$ cat config.mk
export PLATFORM = asap7
export DESIGN_NAME = decode_stage_pipe_flat
export DESIGN_NICKNAME = d
export VERILOG_FILES = /design/src/rtl/decode_stage_pipe_if.sv /design/src/rtl/decode_stage_pipe.sv /design/src/flat_wrapper.sv
export SDC_FILE = /design/constraint.sdc
export NUM_CORES = 1
export LEC_CHECK = 0
export ABC_AREA = 0
export BUFFER_PORTS_ARGS = -buffer_cell BUFx2_ASAP7_75t_R
export CELL_PAD_IN_SITES_DETAIL_PLACEMENT = 0
export CELL_PAD_IN_SITES_GLOBAL_PLACEMENT = 1
export CORE_UTILIZATION = 39
export CORNER = TC
export DETAILED_ROUTE_END_ITERATION = 10
export GPL_TIMING_DRIVEN = 0
export PLACE_DENSITY = 0.81
export SYNTH_ARGS = -nofsm -noshare
export SYNTH_HDL_FRONTEND = slang
export SYNTH_SLANG_ARGS = --single-unit
$ cat constraint.sdc
# times in ps, capacitances in fF
create_clock -name clk -period 394 [get_ports clk]
set_clock_uncertainty 10 [all_clocks]
set_input_delay 118.2 -clock clk [delete_from_list [all_inputs] [get_ports clk]]
set_output_delay 118.2 -clock clk [all_outputs]
set_load 2 [all_outputs]
$ cat src/rtl/decode_stage_pipe_if.sv
// Handshake and field bus between IF/ID, the decode stage and execute.
// The slave view belongs to the decode stage; the master view is its environment.
interface decode_stage_pipe_if #(
    parameter int unsigned DATA_W = 32,
    parameter int unsigned CNT_W  = 16
);
    logic              in_valid;
    logic              in_ready;
    logic [31:0]       in_instr;
    logic [DATA_W-1:0] in_pc4;
    logic              flush;
    logic              out_valid;
    logic              out_ready;
    logic [5:0]        out_opcode;
    logic [4:0]        out_rs;
    logic [4:0]        out_rt;
    logic [4:0]        out_rd;
    logic [4:0]        out_shamt;
    logic [5:0]        out_funct;
    logic [DATA_W-1:0] out_imm;
    logic [DATA_W-1:0] out_btarget;
    logic [DATA_W-1:0] out_jtarget;
    logic [DATA_W-1:0] out_pc4;
    logic              hazard;
    logic [CNT_W-1:0]  stall_count;

    modport master (
        output in_valid, in_instr, in_pc4, flush, out_ready,
        input  in_ready, out_valid, out_opcode, out_rs, out_rt, out_rd, out_shamt,
               out_funct, out_imm, out_btarget, out_jtarget, out_pc4, hazard, stall_count
    );

    modport slave (
        input  in_valid, in_instr, in_pc4, flush, out_ready,
        output in_ready, out_valid, out_opcode, out_rs, out_rt, out_rd, out_shamt,
               out_funct, out_imm, out_btarget, out_jtarget, out_pc4, hazard, stall_count
    );
endinterface

$ cat src/rtl/decode_stage_pipe.sv
// Registered MIPS decode stage: splits the instruction into fields, builds the
// immediate and branch/jump targets, and holds them in an ID/EX register with a
// valid/ready handshake. A load followed by a dependent instruction costs one bubble.
// DATA_W must be at least 32.
module decode_stage_pipe #(
    parameter int unsigned DATA_W     = 32,
    parameter int unsigned CNT_W      = 16,
    parameter bit          LOGIC_SEXT = 1'b0
) (
    input logic                clk,
    input logic                rst_n,
    decode_stage_pipe_if.slave bus
);

    function automatic logic is_load(input logic [5:0] opc);
        return opc inside {6'h20, 6'h21, 6'h23, 6'h24, 6'h25};
    endfunction

    // Opcodes whose rt field is a source operand rather than a destination.
    function automatic logic uses_rt(input logic [5:0] opc);
        return opc inside {6'h00, 6'h04, 6'h05, 6'h28, 6'h29, 6'h2B};
    endfunction

    logic [5:0]  op;
    logic [4:0]  rs;
    logic [4:0]  rt;
    logic [4:0]  rd;
    logic [4:0]  shamt;
    logic [5:0]  funct;
    logic [15:0] imm16;

    assign op    = bus.in_instr[31:26];
    assign rs    = bus.in_instr[25:21];
    assign rt    = bus.in_instr[20:16];
    assign rd    = bus.in_instr[15:11];
    assign shamt = bus.in_instr[10:6];
    assign funct = bus.in_instr[5:0];
    assign imm16 = bus.in_instr[15:0];

    logic [DATA_W-1:0] sext16;
    logic [DATA_W-1:0] imm_ext;
    logic [DATA_W-1:0] btarget;
    logic [DATA_W-1:0] jtarget;

    // Immediate extension selected by opcode; lui result is sign-extended from bit 31.
    always_comb begin
        sext16  = DATA_W'($signed(imm16));
        imm_ext = sext16;
        case (op)
            6'h0F:               imm_ext = DATA_W'($signed({imm16, 16'h0000}));
            6'h0C, 6'h0D, 6'h0E: imm_ext = LOGIC_SEXT ? sext16 : DATA_W'(imm16);
            default:             imm_ext = sext16;
        endcase
    end

    // Branch target wraps modulo 2^DATA_W; jump keeps the upper PC bits.
    always_comb begin
        btarget = bus.in_pc4 + (sext16 << 2);
        jtarget = {bus.in_pc4[DATA_W-1:28], bus.in_instr[25:0], 2'b00};
    end

    logic              valid_q, valid_d;
    logic [CNT_W-1:0]  stall_q, stall_d;
    logic              load;
    logic [5:0]        opcode_q;
    logic [4:0]        rs_q;
    logic [4:0]        rt_q;
    logic [4:0]        rd_q;
    logic [4:0]        shamt_q;
    logic [5:0]        funct_q;
    logic [DATA_W-1:0] imm_q;
    logic [DATA_W-1:0] btarget_q;
    logic [DATA_W-1:0] jtarget_q;
    logic [DATA_W-1:0] pc4_q;

    logic advance;
    logic hazard;

    // Load-use detection against the instruction currently held in the register.
    always_comb begin
        advance = !valid_q || bus.out_ready;
        hazard  = bus.in_valid && valid_q && is_load(opcode_q) && (rt_q != 5'd0) &&
                  ((rt_q == rs) || (uses_rt(op) && (rt_q == rt)));
    end

    // Next-state control: flush beats everything, then bubble, capture or drain.
    always_comb begin
        valid_d = valid_q;
        stall_d = stall_q;
        load    = 1'b0;
        if (bus.flush) begin
            valid_d = 1'b0;
        end else if (advance) begin
            if (hazard) begin
                valid_d = 1'b0;
                if (stall_q != {CNT_W{1'b1}}) begin
                    stall_d = stall_q + CNT_W'(1);
                end
            end else if (bus.in_valid) begin
                valid_d = 1'b1;
                load    = 1'b1;
            end else begin
                valid_d = 1'b0;
            end
        end
    end

    // Control state register.
    always_ff @(posedge clk or negedge rst_n) begin
        if (!rst_n) begin
            valid_q <= 1'b0;
            stall_q <= '0;
        end else begin
            valid_q <= valid_d;
            stall_q <= stall_d;
        end
    end

    // ID/EX data fields; they hold across bubbles, flushes and backpressure.
    always_ff @(posedge clk or negedge rst_n) begin
        if (!rst_n) begin
            opcode_q  <= '0;
            rs_q      <= '0;
            rt_q      <= '0;
            rd_q      <= '0;
            shamt_q   <= '0;
            funct_q   <= '0;
            imm_q     <= '0;
            btarget_q <= '0;
            jtarget_q <= '0;
            pc4_q     <= '0;
        end else if (load) begin
            opcode_q  <= op;
            rs_q      <= rs;
            rt_q      <= rt;
            rd_q      <= rd;
            shamt_q   <= shamt;
            funct_q   <= funct;
            imm_q     <= imm_ext;
            btarget_q <= btarget;
            jtarget_q <= jtarget;
            pc4_q     <= bus.in_pc4;
        end
    end

    assign bus.in_ready    = advance && !hazard && !bus.flush;
    assign bus.hazard      = hazard;
    assign bus.out_valid   = valid_q;
    assign bus.out_opcode  = opcode_q;
    assign bus.out_rs      = rs_q;
    assign bus.out_rt      = rt_q;
    assign bus.out_rd      = rd_q;
    assign bus.out_shamt   = shamt_q;
    assign bus.out_funct   = funct_q;
    assign bus.out_imm     = imm_q;
    assign bus.out_btarget = btarget_q;
    assign bus.out_jtarget = jtarget_q;
    assign bus.out_pc4     = pc4_q;
    assign bus.stall_count = stall_q;

endmodule

$ cat src/flat_wrapper.sv
// flat-port wrapper written by rule: the top's interface ports become plain ports
module decode_stage_pipe_flat 
#(
    parameter int unsigned DATA_W     = 32,
    parameter int unsigned CNT_W      = 16,
    parameter bit          LOGIC_SEXT = 1'b0
)
  (clk, rst_n, bus_in_valid, bus_in_instr, bus_in_pc4, bus_flush, bus_out_ready, bus_in_ready, bus_out_valid, bus_out_opcode, bus_out_rs, bus_out_rt, bus_out_rd, bus_out_shamt, bus_out_funct, bus_out_imm, bus_out_btarget, bus_out_jtarget, bus_out_pc4, bus_hazard, bus_stall_count);
  decode_stage_pipe_if #(.DATA_W(DATA_W), .CNT_W(CNT_W)) bus_i ();
  input logic clk;
  input logic rst_n;
  input wire logic [$bits(bus_i.in_valid)-1:0] bus_in_valid;
  input wire logic [$bits(bus_i.in_instr)-1:0] bus_in_instr;
  input wire logic [$bits(bus_i.in_pc4)-1:0] bus_in_pc4;
  input wire logic [$bits(bus_i.flush)-1:0] bus_flush;
  input wire logic [$bits(bus_i.out_ready)-1:0] bus_out_ready;
  output wire logic [$bits(bus_i.in_ready)-1:0] bus_in_ready;
  output wire logic [$bits(bus_i.out_valid)-1:0] bus_out_valid;
  output wire logic [$bits(bus_i.out_opcode)-1:0] bus_out_opcode;
  output wire logic [$bits(bus_i.out_rs)-1:0] bus_out_rs;
  output wire logic [$bits(bus_i.out_rt)-1:0] bus_out_rt;
  output wire logic [$bits(bus_i.out_rd)-1:0] bus_out_rd;
  output wire logic [$bits(bus_i.out_shamt)-1:0] bus_out_shamt;
  output wire logic [$bits(bus_i.out_funct)-1:0] bus_out_funct;
  output wire logic [$bits(bus_i.out_imm)-1:0] bus_out_imm;
  output wire logic [$bits(bus_i.out_btarget)-1:0] bus_out_btarget;
  output wire logic [$bits(bus_i.out_jtarget)-1:0] bus_out_jtarget;
  output wire logic [$bits(bus_i.out_pc4)-1:0] bus_out_pc4;
  output wire logic [$bits(bus_i.hazard)-1:0] bus_hazard;
  output wire logic [$bits(bus_i.stall_count)-1:0] bus_stall_count;
  assign bus_i.in_valid = bus_in_valid;
  assign bus_i.in_instr = bus_in_instr;
  assign bus_i.in_pc4 = bus_in_pc4;
  assign bus_i.flush = bus_flush;
  assign bus_i.out_ready = bus_out_ready;
  assign bus_in_ready = bus_i.in_ready;
  assign bus_out_valid = bus_i.out_valid;
  assign bus_out_opcode = bus_i.out_opcode;
  assign bus_out_rs = bus_i.out_rs;
  assign bus_out_rt = bus_i.out_rt;
  assign bus_out_rd = bus_i.out_rd;
  assign bus_out_shamt = bus_i.out_shamt;
  assign bus_out_funct = bus_i.out_funct;
  assign bus_out_imm = bus_i.out_imm;
  assign bus_out_btarget = bus_i.out_btarget;
  assign bus_out_jtarget = bus_i.out_jtarget;
  assign bus_out_pc4 = bus_i.out_pc4;
  assign bus_hazard = bus_i.hazard;
  assign bus_stall_count = bus_i.stall_count;
  decode_stage_pipe #(.DATA_W(DATA_W), .CNT_W(CNT_W), .LOGIC_SEXT(LOGIC_SEXT)) u_core (.clk(clk), .rst_n(rst_n), .bus(bus_i));
endmodule
==> Word level (Yosys, flattened, before mapping) <==
Index checks and enable logic that the tools add are counted.
{ "op_classes": {"add_sub_neg": 2, "n_eq_ne": 17, "n_mux": 7, "n_bitwise": 1, "reduce_logical": 19} }
{ "op_table": {"columns": ["operator", "n"], "rows": [
  ["case mux 32 bit (2 select lines)", 1],
  ["== test 6 bit, second input constant", 8],
  ["adder 32 bit", 1],
  ["== test 6 x 4 -> 1 bit, second input constant", 4],
  ["adder 16 x 1 -> 16 bit, second input constant", 1],
  ["inequality test 16 bit, second input constant", 1],
  ["== test 6 x 3 -> 1 bit, second input constant", 2],
  ["== test 5 bit", 2],
  ["nonzero test 5 bit", 2],
  ["logical AND 1 bit", 7],
  ["logical NOT 6 bit", 1],
  ["2-to-1 mux 1 bit", 6],
  ["nonzero test 6 bit", 1],
  ["AND reduction 4 bit", 1],
  ["logical NOT 1 bit", 3],
  ["OR reduction 3 bit", 1],
  ["logical OR 1 bit", 2],
  ["nonzero test 2 bit", 1],
  ["NOT 1 bit", 1]
]} }
{ "totals": {"reg_bits": 175, "in_bits": 69, "output_inout_bits": 179, "word_cells": 58} }

==> Depth between registers and ports, before layout <==
Gate-level depths: netlist of the first run.
{ "logic_depth": {"word_depth": 8, "mapped_depth": 9, "ltp_nobuf": 9} }

==> Worst setup path before layout of the first run <==
No wires, ideal clock.
{ "synth_timing": {"path_type": "input -> output", "from": "in bus_in_instr[19]", "to": "out bus_in_ready", "arrival_time_ps": 303.5, "t_required_ps": 265.8, "slack_ps": -37.7, "stages": 6, "path_buffers": 0, "path_cell_list": "XNOR2x1 AO21x1 OR5x1 OAI21x1 AND2x2 NOR2x1"} }
{ "synth_between": {"elab_chain_cells": 7} }
{ "synth_lines": {"columns": ["item", "line_no", "source"], "rows": [
  ["start: declaration", "flat_wrapper.sv:13", "input wire logic [$bits(bus_i.in_instr)-1:0] bus_in_instr;"],
  ["== test 5 bit", "decode_stage_pipe.sv:83", "((rt_q == rs) || (uses_rt(op) && (rt_q == rt)));"],
  ["logical AND 1 bit", "decode_stage_pipe.sv:83", null],
  ["logical OR 1 bit", "decode_stage_pipe.sv:83", null],
  ["logical AND 1 bit", "decode_stage_pipe.sv:82", "hazard = bus.in_valid && valid_q && is_load(opcode_q) && (rt_q != 5'd0) &&"],
  ["net bus_hazard", "flat_wrapper.sv:29", "output wire logic [$bits(bus_i.hazard)-1:0] bus_hazard;"],
  ["logical NOT 1 bit", "decode_stage_pipe.sv:146", "assign bus.in_ready = advance && !hazard && !bus.flush;"],
  ["logical AND 1 bit (2 in series)", "decode_stage_pipe.sv:146", null],
  ["end: declaration", "flat_wrapper.sv:17", "output wire logic [$bits(bus_i.in_ready)-1:0] bus_in_ready;"]
]} }
The timed path passes the listed nets, and every way through them passes these cells.

==> Worst setup path after layout of the first run <==
{ "layout_timing": {"from": "reg u_core.rt_q[3] (netlist: u_core.bus.out_rt[3])", "to": "out bus_in_ready"} }
{ "layout_between": {"elab_chain_cells": 7, "elab_cells_between_ends": 10, "classes_between": "eq/ne: 2; reduce/logical: 8"} }
{ "layout_lines": {"columns": ["item", "line_no", "source"], "rows": [
  ["start: declaration", "decode_stage_pipe.sv:67", "logic [4:0] rt_q;"],
  ["start signal: assignment", "decode_stage_pipe.sv:135", "rt_q <= rt;"],
  ["== test 5 bit", "decode_stage_pipe.sv:83", null],
  ["logical AND 1 bit", "decode_stage_pipe.sv:83", null],
  ["logical OR 1 bit", "decode_stage_pipe.sv:83", null],
  ["logical AND 1 bit (*)", "decode_stage_pipe.sv:82", null],
  ["logical NOT 1 bit (*)", "decode_stage_pipe.sv:146", null],
  ["logical AND 1 bit (*) (2 in series)", "decode_stage_pipe.sv:146", null]
]} }
Every way passes the cells marked *; elsewhere a longest branch is shown, timed or not.

==> reports/qor.yml, run 1 <==
layout:
  fin_cells: 1548
  nFillCells: 1859
  layout-drive-gt1-share_pct: 45.9
  area_delta_synth_final_pct: 27.8
  stdcell_area_um2: 170
  nets: 1469
  n_antenna_cell: 0
outcome:
  outcome: "complete, but fails checks"
  violations: "setup timing"
route:
  route.m3.wl_mm: 1.70
  via_count: 10641
  wl_mm: 3.58
  route.detailed.drc: 0
  m4_wirelength_um: 383
  routedWlPerCell_um: 2.31
  dr.pass1.iters: 4
  antenna_left: 0
  vias_per_cell: 6.87
  m2_length_mm: 1.28
  first_iter_violations: 247
timing:
  tightest_slew_ps: 130
  finalWorstSetupSlack_ps: -72.3
  rsz0062_at_grt: "yes"
  min_period_over_period_pct: 118
  setup_viol: 2
  fmax_mhz: 2140
  finalHoldViolations: 0
  drv_slew: 0
  slew_headroom_pct: 59.4
  period_minus_slack_ps: 466
clock_tree:
  cts_tree: "done"
  numCtsBuffers: 17
  clk_pin_slew_ps: 17
  cts-hold-fix-buffers: 0
  htree_levels: 4
  clock-sinks: 143
  clockBufferDepth: 2
  root_buffer: "BUFx4"
  insertion_delay_ps: 87
power_and_ir_drop:
  leakage_nw: 128
  report.power.total_mw: 1.39
  ir_drop_mv: 3.06
  p_per_area_nw_per_um2: 8170
worst_setup_path:
  crit_required_ps: 266
  reg2reg_from: "u_core.bus.out_rt[3]$_DFFE_PN0P_"
  path_class: "register to primary output"
  cp-start-kind: "register"
  cp-end-kind: "primary output"
  arrival_ps: 338
  rr_endpoint: "u_core.bus.out_btarget[3]$_DFFE_PN0P_"
  r2r_setup_slack_ps: 1
  cp_max_fo: 4
  crit_start: "u_core.bus.out_rt[3]$_DFFE_PN0P_"
  r2r_cells: 11
floorplanning:
  die_y_um: 20.5
  initial_core_util_pct: 39.3
  rows: 68
  coreArea_um2: 338
  die_w_um: 20.5
  ioPinCount: 248
  die-area_um2: 419
placed_design:
  dp_cells: 1502
  place_area_um2: 162
  pre_cts_ws_ps: -85.8
  place_hpwl_mm: 2.77
  numPortBuffers: 235
  routabilityCongestion: 0.611
yosys:
  netlist.area_leader.share_pct: 40.8
  yosys_warnings: 1
  synthTopCellsByArea: "DFFASRHQNx1 (41%), AO21x1 (8.0%), AND2x2 (6.9%), INVx1 (5.4%), XNOR2x2 (4.2%)"
  ys_seq_area_share_pct: 40.8
  syn_avg_cell_area_um2: 0.135
  synth_top_area_cell: "DFFASRHQNx1"
  synth.cell_area_um2: 133
  synth_cells: 986
  synth.distinct_cells: 41
  yosys_register_bits: 143
grt:
  grt_pass1_vias: 9818
  gr-usage-all-layers_pct: 10.2
  gr-total-overflow: 0
  grt_pass1_wl_mm: 5.24
  grt_max_degree: 57
min_path:
  hp-class: "input port to asynchronous set/reset pin"
job:
  cap_viol_max_count: 0
-- critical path, stage by stage (launching register included) --
cell and delay (ps):
DFFASRHQNx1 78, XNOR2x1 30, AO21x1 23, OR5x1 46, OAI21x1 21, AND2x4 25, NOR2x2 10, BUFx6f 18
-- synthesized netlist by cell type (all sizes together) --
master,instances
AND2,105
AND3,34
AND4,14
AND5,4
AO21,121
AO211,8
AO22,8
AO221,20
AO222,2
AO31,2
AO32,6
AOI21,6
AOI211,6
AOI221,6
BUF,89
DFFASRHQN,143
FA,1
INV,163
MAJ,9
NAND2,28
NAND3,3
NOR2,14
NOR3,3
OA21,51
OA211,13
OA31,2
OAI21,7
OAI22,1
OR2,11
OR3,13
OR4,18
OR5,7
TIEHI,1
TIELO,1
XNOR2,36
XOR2,30
-- report_power, final --
group	internal (mW)	leakage [nW]	switching, mW
Sequential	0.436	24.9	0.0297
Clock	0.255	7.66	0.178
Combinational	0.240	95.0	0.249
Total	0.932	128	0.457
-- how the worst max path moves through the flow --
stage	end	slack (ps)
6_report	bus_in_ready	-72
5_1_grt	bus_in_ready	-88
4_1_cts	bus_in_ready	-79
3_5_place_dp	bus_in_ready	-86
3_3_place_gp	bus_in_ready	-85
2_1_floorplan	bus_in_ready	-26
-- what timing repair did --
action	4_1_cts	5_1_grt
setup endpoints to repair	123	134
setup buffers	2	10
gates cloned	1	2
resized for setup	4	42
pin swaps	1	6
-- state kept, by name, indices dropped and copies added (netlist names), 5 cells and up --
| name | count |
|---|---|
| u_core.bus.out_imm | 32 |
| u_core.bus.out_btarget | 30 |
| u_core.bus.stall_count | 16 |
| u_core.bus.out_opcode | 6 |
| u_core.bus.out_pc4 | 32 |
| u_core.bus.out_jtarget | 5 |
| u_core.bus.out_funct | 5 |
-- placed cells by master (no fill, tap or decap), types with 8 or more instances in the layout --
cell type    count
BUFx6f          18
AO221x1         20
OR3x1           12
AO22x1           8
BUFx2          301
OR2x2           11
DFFASRHQNx1    143
OA211x2         13
OA21x2          51
AND3x1          33
MAJx2            9
AO21x1         121
OR4x1           18
XOR2x2          30
NAND2x1         23
AO211x2          8
BUFx3           13
TIEHIx1        143
AND4x1          14
XNOR2x2         35
BUFx10          19
NOR2x1          13
INVx1          163
AND2x2         103
-- layer usage --
| layer | up-vias | GRT usage (%) | part of all wire, % |
|---|---|---|---|
| M1 | 3921 | - | - |
| M2 | 5800 | 22.5 | 36 |
| M3 | 736 | 20.4 | 48 |
| M4 | 184 | 3.48 | 11 |
| M5 | 0 | 3.83 | 6.0 |
| M6 | 0 | 0 | 0 |
| M7 | - | 0 | 0 |
-- cell families after synthesis --
| family | synth area share (%) |
|---|---|
| compound gates | 21.8 |
| simple gates | 17.7 |
| buf+inv | 10.6 |
| flops | 40.8 |
| xor+xnor | 7.98 |
| fa+ha+maj | 1.04 |
| other cells | 0.0658 |
-- metrics by stage --
step | TNS (ps) | utilization, % | hold slack, ps
after floorplan | -41.1 | - | 46.0
after global placement | -7882 | 47.5 | 50.2
after detailed placement | -7854 | 47.8 | 49.9
after CTS | -711 | 49.5 | 31.1
after global routing | -221 | 50.3 | 28.8
final | -139 | 50.3 | 31.4
-- area by class of cell --
class / instances / area (um2) / area share, %
Clock buffer: 26 / 4.83 / 2.84
Inverter: 163 / 7.13 / 4.20
Sequential cell: 143 / 54.2 / 31.9
Tap cell: 136 / 3.97 / 2.33
Multi-Input combinational cell: 589 / 65.0 / 38.2
Clock inverter: 6 / 0.525 / 0.309
Timing Repair Buffer: 251 / 19.6 / 11.6
Buffer: 89 / 8.30 / 4.88
Tie cell: 145 / 6.34 / 3.73
Note: power is estimated with default switching activity, not from simulation.
==> run 2, diff against run 1 <==
--- a/config.mk
+++ b/config.mk
@@ -7,9 +7,7 @@
 export LEC_CHECK = 0
 export ABC_AREA = 0
 export BUFFER_PORTS_ARGS = -buffer_cell BUFx2_ASAP7_75t_R
-export CELL_PAD_IN_SITES_DETAIL_PLACEMENT = 0
-export CELL_PAD_IN_SITES_GLOBAL_PLACEMENT = 1
-export CORE_UTILIZATION = 39
+export CORE_UTILIZATION = 50
 export CORNER = TC
 export DETAILED_ROUTE_END_ITERATION = 10
 export GPL_TIMING_DRIVEN = 0
==> run 2 against run 1 <==
The run still ends with setup timing unresolved; die area is 20% lower; total power fell by 0.81%; routed wire length fell by 3.2%; highest routed layer unchanged; critical endpoint unchanged; final cell count decreased by 0.71%; maximum frequency hardly changed.
==> reports/qor.yml, run 2 (synthesis results as in run 1) <==
outcome:
  outcome: "complete, but fails checks"  # unchanged
  violations: "setup timing"  # unchanged
floorplanning:
  rows: 60  # was 68
  ioPinCount: 248  # unchanged
  initial_core_util_pct: 50.5  # was 39.3%
  die-area_um2: 335  # was 419 um2
  die_y_um: 18.3  # was 20.5 um
  coreArea_um2: 263  # was 338 um2
  die_w_um: 18.3  # was 20.5 um
worst_setup_path:
  cp-end-kind: "primary output"  # unchanged
  slowest_stage: "DFFASRHQNx1"  # unchanged
  slowest_delay_ps: 77  # was 78 ps
  path_class: "register to primary output"  # unchanged
  crit_chain: "XNOR2x1, AO21x1, OR5x1, OAI21x1, AND2x4, NOR2x2, BUFx6f"  # unchanged
  cp_max_fo: 4  # unchanged
  crit_required_ps: 266  # about the same
  arrival_ps: 338  # about the same
  cp-start-kind: "register"  # unchanged
timing:
  min_period_over_period_pct: 118  # about the same
  setup_viol: 2  # unchanged
  rsz0062_at_grt: "yes"  # unchanged
  finalHoldViolations: 0  # unchanged
  drv_slew: 0  # unchanged
  period_minus_slack_ps: 466  # about the same
  tightest_slew_ps: 90.0  # was 130 ps
  fin_hold_ws_ps: 27.7  # was 31.4 ps
  fmax_mhz: 2140  # about the same
  finalWorstSetupSlack_ps: -72.3  # about the same
  slew_headroom_pct: 71.9  # was 59.4%
layout:
  layout_commonest_cell: "BUFx2"  # unchanged
  nets: 1474  # was 1,469
  layout-drive-gt1-share_pct: 46.1  # was 45.9%
  fin_cells: 1537  # was 1,548
  layout_common_cells: "BUFx2 (297), INVx1 (163), DFFASRHQNx1 (143), TIEHIx1 (143), AO21x1 (120)"  # was BUFx2 (301), INVx1 (163), DFFASRHQNx1 (143), TIEHIx1 (143), AO21x1 (121)
  area_delta_synth_final_pct: 28.9  # was 27.8%
  n_antenna_cell: 0  # unchanged
route:
  routedWlPerCell_um: 2.25  # was 2.31 um
  via_count: 10709  # was 10,641
  antenna_left: 0  # unchanged
  route.detailed.drc: 0  # unchanged
  vias_per_cell: 6.97  # was 6.87
  first_iter_violations: 243  # was 247
  dr.pass1.iters: 4  # unchanged
  wl_mm: 3.46  # was 3.58 mm
placed_design:
  place_hpwl_mm: 2.65  # was 2.77 mm
  routabilityCongestion: 0.594  # was 0.611
  numPortBuffers: 235  # unchanged
  dp_cells: 1487  # was 1,502
  pre_cts_ws_ps: -85.1  # was -85.8 ps
clock_tree:
  htree_levels: 4  # unchanged
  clock-sinks: 143  # unchanged
  numCtsBuffers: 17  # unchanged
  insertion_delay_ps: 88  # was 87 ps
  clockBufferDepth: 2  # unchanged
  clk_pin_slew_ps: 19  # was 17 ps
  root_buffer: "BUFx4"  # unchanged
  cts_tree: "done"  # unchanged
power_and_ir_drop:
  ir_drop_mv: 3.61  # was 3.06 mV
  p_per_area_nw_per_um2: 8040  # was 8170 nW/um2
  leakage_nw: 129  # was 128 nW
grt:
  grt_max_degree: 48  # was 57
  grt_pass1_vias: 9785  # was 9,818
  grt_pass1_wl_mm: 5.22  # was 5.24 mm
  gr-total-overflow: 0  # unchanged
  gr-usage-all-layers_pct: 12.1  # was 10.2%
min_path:
  hp-class: "input port to asynchronous set/reset pin"  # unchanged
job:
  cap_viol_max_count: 0  # unchanged
run 2: changes by cell type in the layout (fill, tap and decap cells not counted), sizes merged:
cell     delta
CKINVDC     +6
BUF         -4
INV         +3
run 2: worst paths after layout:
kind / startpoint / endpoint / slack [ps] / depth (start not counted)
min in group clk: u_core.bus.out_btarget[5]$_DFFE_PN0P_ / u_core.bus.out_btarget[5]$_DFFE_PN0P_ / 49 / 1
worst min-delay path: rst_n / u_core.bus.out_pc4[0]$_DFFE_PN0P_ / 28 / 1
worst max register to register: u_core.bus.out_rt[3]$_DFFE_PN0P_ / u_core.bus.out_btarget[21]$_DFFE_PN0P_ / 4 / 11
worst max-delay path: u_core.bus.out_rt[3]$_DFFE_PN0P_ / bus_in_ready / -72 / 7
worst min register to register: u_core.bus.out_btarget[5]$_DFFE_PN0P_ / u_core.bus.out_btarget[5]$_DFFE_PN0P_ / 49 / 1
max in group asynchronous: rst_n / u_core.bus.out_jtarget[22]$_DFFE_PN0P_ / 212 / 3
run 2: timing repair:
action | in CTS | in global routing
cloned | 1 | 3
resized for setup | 5 | 46
setup buffers | 2 | 14
endpoints found under the setup margin | 112 | 128
pin swaps | 1 | 6
hold buffers | 0 | 0
run 2: critical path: cells and delay by family, from the launching register on:
kind,cells,cell delay [ps]
AND/OR/NAND/NOR,3,82
flip-flops,1,77
AO/OA/AOI/OAI,2,45
XOR/XNOR,1,30
buffers and inverters,1,18
run 2: cell type report:
type | instances | area (um2)
repair buffers | 257 | 20.5
fillers | 1381 | 92.1
clock buffers | 17 | 3.37
inverters | 163 | 7.13
clock inverters | 15 | 2.90
tie cells | 145 | 6.34
plain buffers | 88 | 8.37
well taps | 120 | 3.50
multi-input cells | 589 | 65.0
flip-flops and latches | 143 | 54.2
run 2: metal layers:
layer  wire length (um)  GRT usage [%]
M4                  411           4.30
M7                    0              0
M6                    0              0
M5                  174           4.10
M3                 1710           24.4
M2                 1160           26.7
run 2: report_power, final:
group / switching, mW / internal [mW]
clock network: 0.214 / 0.204
logic: 0.251 / 0.243
registers: 0.0295 / 0.435
total: 0.494 / 0.883
run 2: per-stage QoR:
| step | total power [mW] | util, % | instance area (um2) | TNS, ps |
|---|---|---|---|---|
| finish | 1.38 | 65.0 | 171 | -139 |
| CTS | 1.37 | 63.8 | 168 | -582 |
| global route | 1.42 | 65.0 | 171 | -267 |
| detailed placement | 0.952 | 61.3 | 161 | -7597 |
| global placement | 0.945 | 60.8 | 160 | -7203 |
| floorplan | 0.792 | - | 140 | -41.1 |
==> run 3, diff against run 2 <==
--- a/config.mk
+++ b/config.mk
@@ -11,7 +11,7 @@
 export CORNER = TC
 export DETAILED_ROUTE_END_ITERATION = 10
 export GPL_TIMING_DRIVEN = 0
-export PLACE_DENSITY = 0.81
+export PLACE_DENSITY = 0.78
 export SYNTH_ARGS = -nofsm -noshare
 export SYNTH_HDL_FRONTEND = slang
 export SYNTH_SLANG_ARGS = --single-unit
==> constraint.sdc (replaced) <==
# times in ps, capacitances in fF
create_clock -name clk -period 550 [get_ports clk]
set_clock_uncertainty 10 [all_clocks]
set_input_delay 165 -clock clk [delete_from_list [all_inputs] [get_ports clk]]
set_output_delay 165 -clock clk [all_outputs]
set_load 2 [all_outputs]
==> run 3 against run 2 <==
The run now ends clean; largest cell class unchanged; total power down 30%; combinational power fell by 31%; first-iteration DRC count shrank 15%; via count decreased by 0.66%; clock power is 30% lower; routed wire length decreased by 3.5%; register-to-register slack gained 130 ps; cell area fell by 3.0%; final cell count is 1.2% lower; sequential power is 28% lower; utilization decreased by 1.9 points; critical endpoint unchanged.
==> reports/qor.yml, run 3 (synthesis results as in run 1) <==
floorplanning:
  die_w_um: 18.3  # unchanged
  rows: 60  # unchanged
  initial_core_util_pct: 50.5  # unchanged
  die_y_um: 18.3  # unchanged
  ioPinCount: 248  # unchanged
  die-area_um2: 335  # unchanged
  coreArea_um2: 263  # unchanged
grt:
  gr-total-overflow: 0  # unchanged
  gr-usage-all-layers_pct: 11.9  # was 12.1%
  grt_pass1_wl_mm: 5.12  # was 5.22 mm
  grt_max_degree: 58  # was 48
  grt_pass1_vias: 9771  # was 9,785
worst_setup_path:
  r2r_setup_slack_ps: 133  # was 4 ps
  crit_required_ps: 375  # was 266 ps
  crit_top_cell: "BUFx2"
  arrival_ps: 358  # was 338 ps
  cp-start-kind: "input port"  # was register
  crit_chain: "BUFx2, XNOR2x1, AO21x1, OR5x1, OAI21x1, AND2x2, NOR2x1, BUFx2"  # was XNOR2x1, AO21x1, OR5x1, OAI21x1, AND2x4, NOR2x2, BUFx6f
  critPathTopFamily: "simple AND/OR/NAND/NOR gates"  # unchanged
  path_class: "input port to primary output"  # was register to primary output
  slowest_stage: "OR5x1"  # was DFFASRHQNx1
  slowest_delay_ps: 51  # was 77 ps
  cp_max_fo: 2  # was 4
  cp_num_buf_inv: 2  # was 1
  cp-end-kind: "primary output"  # unchanged
clock_tree:
  cts-hold-fix-buffers: 0  # unchanged
  root_buffer: "BUFx4"  # unchanged
  clockBufferDepth: 2  # unchanged
  cts.repair.resized: 0  # was 5
  cts_tree: "done"  # unchanged
  clock-sinks: 143  # unchanged
  htree_levels: 4  # unchanged
  insertion_delay_ps: 86  # was 88 ps
  clk_pin_slew_ps: 16  # was 19 ps
  numCtsBuffers: 17  # unchanged
  cts_setup_buffers: 1  # was 2
timing:
  finalWorstSetupSlack_ps: 17.3  # was -72.3 ps
  rsz0062_at_grt: "no"  # was yes
  setup_viol: 0  # was 2
  min_period_over_period_pct: 96.9
  fmax_mhz: 1880
  period_minus_slack_ps: 533
  slew_headroom_pct: 63.7  # was 71.9%
  tightest_slew_ps: 116  # was 90.0 ps
  drv_slew: 0  # unchanged
  finalHoldViolations: 0  # unchanged
route:
  antenna_left: 0  # unchanged
  dr.pass1.iters: 4  # unchanged
  via_count: 10638  # was 10,709
  routedWlPerCell_um: 2.20  # was 2.25 um
  wl_mm: 3.34  # was 3.46 mm
  route.detailed.drc: 0  # unchanged
  first_iter_violations: 206  # was 243
  vias_per_cell: 7.01  # was 6.97
power_and_ir_drop:
  leakage_nw: 120  # was 129 nW
  ir_drop_mv: 2.95  # was 3.61 mV
  p_per_area_nw_per_um2: 5820  # was 8040 nW/um2
layout:
  area_delta_synth_final_pct: 25.0  # was 28.9%
  layout_commonest_cell: "BUFx2"  # unchanged
  layout-drive-gt1-share_pct: 44.8  # was 46.1%
  layout_common_cells: "BUFx2 (303), INVx1 (163), DFFASRHQNx1 (143), TIEHIx1 (143), AO21x1 (121)"  # was BUFx2 (297), INVx1 (163), DFFASRHQNx1 (143), TIEHIx1 (143), AO21x1 (120)
  stdcell_area_um2: 166  # was 171 um2
  nets: 1456  # was 1,474
  n_antenna_cell: 0  # unchanged
placed_design:
  place_area_um2: 161  # about the same
  routabilityCongestion: 0.608  # was 0.594
  pre_cts_ws_ps: -30.2  # was -85.1 ps
  place_hpwl_mm: 2.64  # was 2.65 mm
  numPortBuffers: 235  # unchanged
outcome:
  outcome: "completed"  # was complete, but fails checks
min_path:
  hp-class: "register to register"  # was input port to asynchronous set/reset pin
job:
  cap_viol_max_count: 0  # unchanged
-- run 3: cell types whose count changed in the layout (fill, tap and decap cells not counted), moves of 3 or more --
cell     previous run  this run
NAND2x1            23        28
BUFx2             297       303
BUFx3              18        15
BUFx6f             14         1
BUFx12f             6         0
NAND2x2             5         0
-- run 3: per-layer routing --
metal | global-route usage, % | wire, um | part of all wire, %
M2 | 25.9 | 1160 | 35
M3 | 23.6 | 1610 | 48
M4 | 4.48 | 395 | 12
M5 | 4.49 | 179 | 5.4
M6 | 0 | 0 | 0
M7 | 0 | 0 | 0
-- run 3: where the power goes --
part / internal, mW / switching, mW / total [mW]
combinational: 0.166 / 0.175 / 0.342
sequential: 0.312 / 0.0213 / 0.333
clock: 0.154 / 0.139 / 0.293
total: 0.632 / 0.335 / 0.968
-- run 3: path summary, 6_finish.rpt --
| path | startpoint | endpoint | cells after the start |
|---|---|---|---|
| worst max register to register | u_core.bus.out_rt[3]$_DFFE_PN0P_ | u_core.bus.out_pc4[3]$_DFFE_PN0P_ | 10 |
| max in group asynchronous | rst_n | u_core.bus.stall_count[2]$_DFFE_PN0P_ | 2 |
| min in group asynchronous | rst_n | u_core.bus.out_pc4[0]$_DFFE_PN0P_ | 1 |
| worst max-delay path | bus_in_instr[19] | bus_in_ready | 8 |
| worst min-delay path | u_core.bus.out_btarget[5]$_DFFE_PN0P_ | u_core.bus.out_btarget[5]$_DFFE_PN0P_ | 1 |
| worst min register to register | u_core.bus.out_btarget[5]$_DFFE_PN0P_ | u_core.bus.out_btarget[5]$_DFFE_PN0P_ | 1 |
-- run 3: area by class of cell --
type                       count  area, um2
sequential                   143       54.2
multi-input combinational    589       64.5
tie                          145       6.34
inverter                     163       7.13
timing repair buffer         238       18.1
tap                          120       3.50
buffer                        89       6.98
clock inverter                12       1.65
fill                        1452       97.2
clock buffer                  19       3.75
-- run 3: stage by stage --
stage                     util (%)  setup TNS [ps]  cells  hold slack [ps]  power [mW]
after floorplan                  -               0   1129             46.0       0.566
after global placement        60.7           -45.8   1484             48.5       0.676
after detailed placement      61.0           -48.7   1486             49.4       0.681
after CTS                     63.1               0   1518             49.0       0.971
after global routing          63.1               0   1518             50.6       0.998
final                         63.1               0   1518             48.4       0.968
